## config.mk

```make
export PLATFORM = ihp-sg13g2
export DESIGN_NAME = spi_master
export DESIGN_NICKNAME = d
export VERILOG_FILES = /design/src/rtl/spi_master.sv
export SDC_FILE = /design/constraint.sdc
export NUM_CORES = 1
export LEC_CHECK = 0
export BUFFER_PORTS_ARGS = -buffer_cell sg13g2_buf_2
export CAP_MARGIN = 20
export CELL_PAD_IN_SITES_DETAIL_PLACEMENT = 0
export CELL_PAD_IN_SITES_GLOBAL_PLACEMENT = 1
export CORE_UTILIZATION = 30
export CTS_CLUSTER_DIAMETER = 120
export DETAILED_ROUTE_END_ITERATION = 8
export GPL_TIMING_DRIVEN = 0
export MAX_ROUTING_LAYER = Metal4
export PLACE_DENSITY_LB_ADDON = 0.1
export RECOVER_POWER = 25
export SYNTH_ARGS = -nofsm -noshare
export SYNTH_HDL_FRONTEND = slang
export SYNTH_SLANG_ARGS = --single-unit
export TNS_END_PERCENT = 50
```

## constraint.sdc

```tcl
create_clock -name clk -period 0.93 [get_ports clk]
set_input_delay 0.1395 -clock clk [delete_from_list [all_inputs] [get_ports clk]]
set_output_delay 0.1395 -clock clk [all_outputs]
set_load 0.005 [all_outputs]
```

## src/rtl/spi_master.sv

```systemverilog
// rtl/spi_master.sv - SPI mode-0 master, 8-bit full-duplex transfers, MSB first
module spi_master #(
  parameter int DIV   = 2,
  parameter int WIDTH = 8
) (
  input  logic             clk,
  input  logic             rst,
  input  logic             start,
  input  logic [WIDTH-1:0] tx_data,
  output logic [WIDTH-1:0] rx_data,
  output logic             rdy,
  output logic             busy,
  output logic             ss,
  output logic             sclk,
  output logic             mosi,
  input  logic             miso
);

  localparam logic [2:0] S_IDLE = 3'd0;
  localparam logic [2:0] S_LEAD = 3'd1;
  localparam logic [2:0] S_HIGH = 3'd2;
  localparam logic [2:0] S_LOW  = 3'd3;
  localparam logic [2:0] S_DONE = 3'd4;

  // Last value of the half-period counter and of the bit counter.
  localparam logic [7:0] DIV_LAST = 8'(DIV - 1);
  localparam logic [2:0] BIT_LAST = 3'(WIDTH - 1);

  logic [2:0]       state;
  logic [7:0]       div_cnt;
  logic [2:0]       bit_cnt;
  logic [WIDTH-1:0] tx_shift;
  logic [WIDTH-1:0] rx_shift;
  logic             phase_end;

  // A half-period of sclk ends when the divider has counted DIV cycles.
  assign phase_end = (div_cnt == DIV_LAST);

  // Transfer sequencer: drives ss/sclk/mosi, samples miso on each sclk rise.
  always_ff @(posedge clk) begin
    if (rst) begin
      state    <= S_IDLE;
      div_cnt  <= 8'd0;
      bit_cnt  <= 3'd0;
      tx_shift <= '0;
      rx_shift <= '0;
      rx_data  <= '0;
      rdy      <= 1'b0;
      busy     <= 1'b0;
      ss       <= 1'b1;
      sclk     <= 1'b0;
      mosi     <= 1'b0;
    end else begin
      rdy <= 1'b0;
      case (state)
        S_IDLE: begin
          if (start) begin
            tx_shift <= tx_data;
            ss       <= 1'b0;
            mosi     <= tx_data[WIDTH-1];
            busy     <= 1'b1;
            bit_cnt  <= 3'd0;
            div_cnt  <= 8'd0;
            state    <= S_LEAD;
          end
        end
        // The lead-in and every later low phase end the same way: sclk rises
        // and the bit the slave presented during the low phase is captured.
        S_LEAD, S_LOW: begin
          if (phase_end) begin
            div_cnt  <= 8'd0;
            sclk     <= 1'b1;
            rx_shift <= {rx_shift[WIDTH-2:0], miso};
            state    <= S_HIGH;
          end else begin
            div_cnt <= div_cnt + 8'd1;
          end
        end
        S_HIGH: begin
          if (phase_end) begin
            div_cnt <= 8'd0;
            sclk    <= 1'b0;
            bit_cnt <= bit_cnt + 3'd1;
            if (bit_cnt == BIT_LAST) begin
              state <= S_DONE;
            end else begin
              tx_shift <= tx_shift << 1;
              mosi     <= tx_shift[WIDTH-2];
              state    <= S_LOW;
            end
          end else begin
            div_cnt <= div_cnt + 8'd1;
          end
        end
        S_DONE: begin
          ss      <= 1'b1;
          mosi    <= 1'b0;
          busy    <= 1'b0;
          rdy     <= 1'b1;
          rx_data <= rx_shift;
          state   <= S_IDLE;
        end
        default: state <= S_IDLE;
      endcase
    end
  end

endmodule

```

---- Yosys cells after proc, flatten, opt, wreduce, memory -nomap -nowiden ----
Index checks and enable logic that the tools add are counted.
storage, ports and cells
  register bits ........................... 42
  bits in latches ......................... 0
  memory bits (writable) .................. 0
  memory bits (read-only) ................. 0
  word-level logic and storage cells ...... 66
  memories ................................ 0
cells by class
  $add $sub $neg .......................... 2
  $mul .................................... 0
  divide/modulo/power cells ............... 0
  magnitude comparators ................... 0
  equality and inequality tests ........... 10
  shifts and indexed selects .............. 0
  multiplexer cells ....................... 27
  bitwise gates (word level) .............. 0
  reductions and logical operators ........ 16
operator list
  operator                                             number
  2-to-1 mux 7 bit                                     3
  2-to-1 mux 3 bit                                     6
  2-to-1 mux 8 bit                                     2
  case mux 8 bit (2 select lines)                      1
  case mux 7 bit (2 select lines)                      1
  case mux 3 bit (3 select lines)                      1
  AND reduction 3 bit                                  3
  adder 8 x 1 -> 8 bit, second input constant          1
  equality test 8 x 1 -> 1 bit, second input constant  1
  2-to-1 mux 1 bit                                     8
  != test 2 bit, second input constant                 4
  AND reduction 4 bit                                  2
  nonzero test 2 bit                                   4
  equality test 3 x 2 -> 1 bit, second input constant  2
  equality test 3 bit, second input constant           2
  case mux 1 bit (2 select lines)                      3
  case mux 3 bit (2 select lines)                      1
  AND reduction 2 bit                                  3
  adder 3 x 1 -> 3 bit, second input constant          1
  equality test 3 x 1 -> 1 bit, second input constant  1
  logical NOT 3 bit                                    1
  case mux 1 bit (3 select lines)                      1
  nonzero test 3 bit                                   1
  OR reduction 3 bit                                   1
  OR reduction 2 bit                                   1

---- Depth between registers and ports, before layout ----
  depth after elaboration ................. 4
  depth in mapped cells ................... 7
  gate-level depth less buffers ........... 4

---- Least setup slack after synthesis ----
OpenSTA, ideal clock, no wires.
  path kind ............................... reg2reg
  start ................................... reg div_cnt[3]
  end ..................................... reg tx_shift[1]
  library setup time ...................... 0.118 ns
  arrival ................................. 0.902 ns
  data required time ...................... 0.812 ns
  slack ................................... -0.090 ns
  stages on the path, launching flop included .. 7
  buffers on the path ..................... 2
  cells stage by stage .................... dfrbpq_1 > nor4_2 > nand3_1 > buf_4 > a21o_1 > buf_8 > mux2_1
on the way
  cells in the longest elaborated chain, start to end .. 3
RTL lines
  what                           RTL line  text
  start: declaration             30        logic [7:0] div_cnt;
  start signal: assignment       76        div_cnt <= div_cnt + 8'd1;
  start signal: assignment       92        div_cnt <= div_cnt + 8'd1;
  equality test 8 x 1 -> 1 bit   37        assign phase_end = (div_cnt == DIV_LAST);
  != test 2 bit (no line)        n/a
  AND reduction 4 bit (no line)  n/a
  end signal: assignment         58        tx_shift <= tx_data;
  end signal: assignment         87        tx_shift <= tx_shift << 1;
  end: declaration               32        logic [WIDTH-1:0] tx_shift;
No other way between the ends.
A chain may end at the register's enable or synchronous reset.

---- Worst setup path after layout ----
  start ................................... reg state[2]
  end ..................................... reg tx_shift[3]
on the way
  cells in the longest elaborated chain, start to end .. 3
RTL lines
  what                                                                      RTL line  text
  start: declaration                                                        29        logic [2:0] state;
  start signal: assignment                                                  42        state <= S_IDLE;
  start signal: assignment                                                  64        state <= S_LEAD;
  start signal: assignment                                                  74        state <= S_HIGH;
  equality test 3 x 2 -> 1 bit / logical NOT 3 bit (equally long branches)  55        case (state)
  != test 2 bit (no line) / nonzero test 2 bit (equally long branches)      n/a
  AND reduction 4 bit (no line)                                             n/a
Parallel ways exist; a longest one is shown, timed or not.

==> results_dict.tcl <==
set metrics [dict create \
    crit_type "reg -> reg" \
    cp-endpoint "tx_shift[3]$_SDFFE_PP0P_" \
    switchingPower_uw 729 \
    place_ws_ns -0.505 \
    cp.required_ns 1.05 \
    fin_nets 365 \
    clock-sinks 42 \
    clk_pin_slew_ns 0.05 \
    first_global_vias 2094 \
    grt_overflow_total 0 \
    cap_violations 0 \
    wirelength_mm 8.30 \
    drv_fanout 0 \
    yosys_warnings 1 \
    place_congestion 0.578 \
    setup_violations 30 \
    htree_levels 3 \
    ioPinCount 25 \
    drtAntennaViolNets 0 \
    drtIter0Drc 99 \
    max-slew-margin-rel_pct 92.1 \
    final_util_pct 42.2 \
    ir_drop_mv 7.69 \
    slew_viol_final 0 \
    final_cell_mix "tiehi, dfrbpq_1, buf_2" \
    grt.total_usage_pct 7.15 \
    comb_power_share_pct 14.2 \
    p_total_mw 3.95 \
    routed_via_density 5.33 \
    initial_core_util_pct 30.9 \
    rsz0062_at_grt "true" \
    critical_path_arrival_ns 1.21 \
    power.density_nw_per_um2 711 \
    cts_tree "built" \
    fin_worst_skew_ns 0.00554 \
    worst_slack_ns -0.166 \
    synth_cells 240 \
    drc_errors 0 \
    core_area_sq_um 13200 \
    firstDrtPassIters 4 \
    routed-via-count 1907 \
    power_frac_seq_pct 64.3 \
    grt_pass1_wl_mm 13.3 \
    dieArea_sq_um 22900 \
    max_freq_mhz 912 \
    io_buffers 23 \
    grt_max_degree 9 \
    critPathLaunch "state[2]$_SDFFE_PP0P_" \
    worstSetupStartpointType "register" \
    final-hold-violation-count 0 \
    synth_area_sq_um 4070 \
    synthDistinctLibCells 31 \
    violations "negative setup slack" \
    ys.flop_type "dfrbpq_1" \
    syn_area_per_cell_sq_um 16.9 \
    taps 0 \
    reg2reg_from "state[2]$_SDFFE_PP0P_" \
    cts_buffer_depth 2 \
    drive_gt1_share_pct 26.8 \
    fin_crit_sh_pct 118 \
    clockPowerShare_pct 21.5 \
    clockRootBuffer "buf_4" \
    power_leakage_nw 503 \
    clock_latency_ns 0.23 \
    dpl.hpwl_mm 5.89 \
    crit_path_max_fanout 8 \
    synthToLayoutAreaGrowth_pct 36.8 \
    ys_seq_area_share_pct 50.6 \
    antenna_found_initial 0 \
    antenna_cells 0 \
    status "complete, but fails checks" \
    numCtsBuffers 9 \
    r2r_setup_slack_ns -0.17 \
    cp-end-kind "register" \
    timing.rr.end "tx_shift[3]$_SDFFE_PP0P_" \
    tightestPinTransition_ns 0.199 \
    die_y_microns 151 \
    worstRegToRegCells 8 \
    cell_internal_pwr_mw 3.22 \
    p_sw_share_pct 18.4 \
    die_x_microns 151 \
    rows 30 \
    layout_commonest_cell "tiehi" \
    period_minus_slack_ns 1.10 \
    min_path_type "in -> reg" \
    wl_per_cell_microns 23.2 \
    synth_seq_cells 42 \
]
## cell usage after synthesis, drive strengths merged, types with 6 or more instances
master   n  share of area (%)
nand2   22                3.9
nor4     6                1.9
o21ai   12                2.7
dfrbpq  42                 51
buf     17                4.8
mux2    17                7.6
nor2    21                3.9
nor2b   19                4.2
inv      6               0.80
nor3     7                1.7
nand3   14                3.1
a21oi   26                5.8
## flip-flops by register name, summed over array words and instances, names as in the netlist
register / count
rx_shift: 8
state: 3
ss: 1
rx_data: 8
div_cnt: 8
busy: 1
tx_shift: 7
bit_cnt: 3
sclk: 1
rdy: 1
mosi: 1
## final cells by class
| class | count | area (sq um) |
|---|---|---|
| flip-flops and latches | 42 | 2070 |
| inverters | 6 | 34.5 |
| repair buffers | 62 | 878 |
| tie cells | 42 | 305 |
| clock inverters | 6 | 32.7 |
| fillers | 852 | 7610 |
| plain buffers | 16 | 240 |
| clock buffers | 10 | 138 |
| multi-input cells | 174 | 1870 |
## timing repair
| action | 4_1_cts | 5_1_grt |
|---|---|---|
| setup buffers | 14 | 10 |
| hold endpoints to repair | 0 | 0 |
| gates resized for setup | 58 | 24 |
| hold buffers | 0 | 0 |
| gates cloned | 0 | 0 |
| setup endpoints to repair | 42 | 40 |
| pin swaps | 13 | 11 |
## worst max-delay path, cell delays in order (launching register included)
cell,delay (ns)
dfrbpq_2,0.20
buf_8,0.08
buf_16,0.08
nor2_2,0.07
buf_8,0.10
nand3_1,0.09
a21o_1,0.14
buf_8,0.09
mux2_1,0.13
## per-layer routing
layer   track usage (%)  vias up  wire, microns
Metal5                -        -              0
Metal4            0.138        0            140
Metal3             8.02       24           3670
Metal2             13.0      833           4480
Metal1                -     1050              -
## cells by family after synthesis
logic type	count (synthesis)	synth area share, %
AOI/OAI and AO/OA	47	11.3
xor gates and xnor gates	5	1.78
buffers and inverters	23	5.62
DFF	42	50.6
muxes	17	7.59
other	1	0.178
and+or+nand+nor	105	22.9
## per-stage QoR
step | hold slack (ns) | cells | setup TNS [ns] | instance area [sq um]
floorplan | 0.272 | 281 | -0.499 | 4390
finish | 0.157 | 358 | -3.17 | 5560
detailed placement | 0.292 | 320 | -16.03 | 4720
global placement | 0.287 | 304 | -5.73 | 4600
CTS | 0.143 | 349 | -3.72 | 5330
global route | 0.142 | 358 | -5.56 | 5560
## worst min path at each step
stage                             start                       end  slack, ns  cells past startpoint
5_1_grt                            miso  rx_shift[0]$_SDFFE_PP0P_       0.14                      3
2_1_floorplan         busy$_SDFFE_PP0P_         busy$_SDFFE_PP0P_       0.27                      2
3_3_place_gp   rx_shift[7]$_SDFFE_PP0P_   rx_data[7]$_SDFFE_PP0P_       0.29                      2
4_1_cts                            miso  rx_shift[0]$_SDFFE_PP0P_       0.14                      3
3_5_place_dp    rx_data[5]$_SDFFE_PP0P_   rx_data[5]$_SDFFE_PP0P_       0.29                      2
6_report                           miso  rx_shift[0]$_SDFFE_PP0P_       0.16                      3
## power groups by stage
stage | Sequential, mW | Clock (mW) | Combinational (mW)
floorplan | 2.56 | 0 | 0.284
global placement | 2.57 | 0 | 0.378
detailed placement | 2.57 | 0 | 0.393
CTS | 2.54 | 0.899 | 0.497
global route | 2.54 | 0.978 | 0.608
finish | 2.54 | 0.849 | 0.562
(Power assumes the default switching activity.)
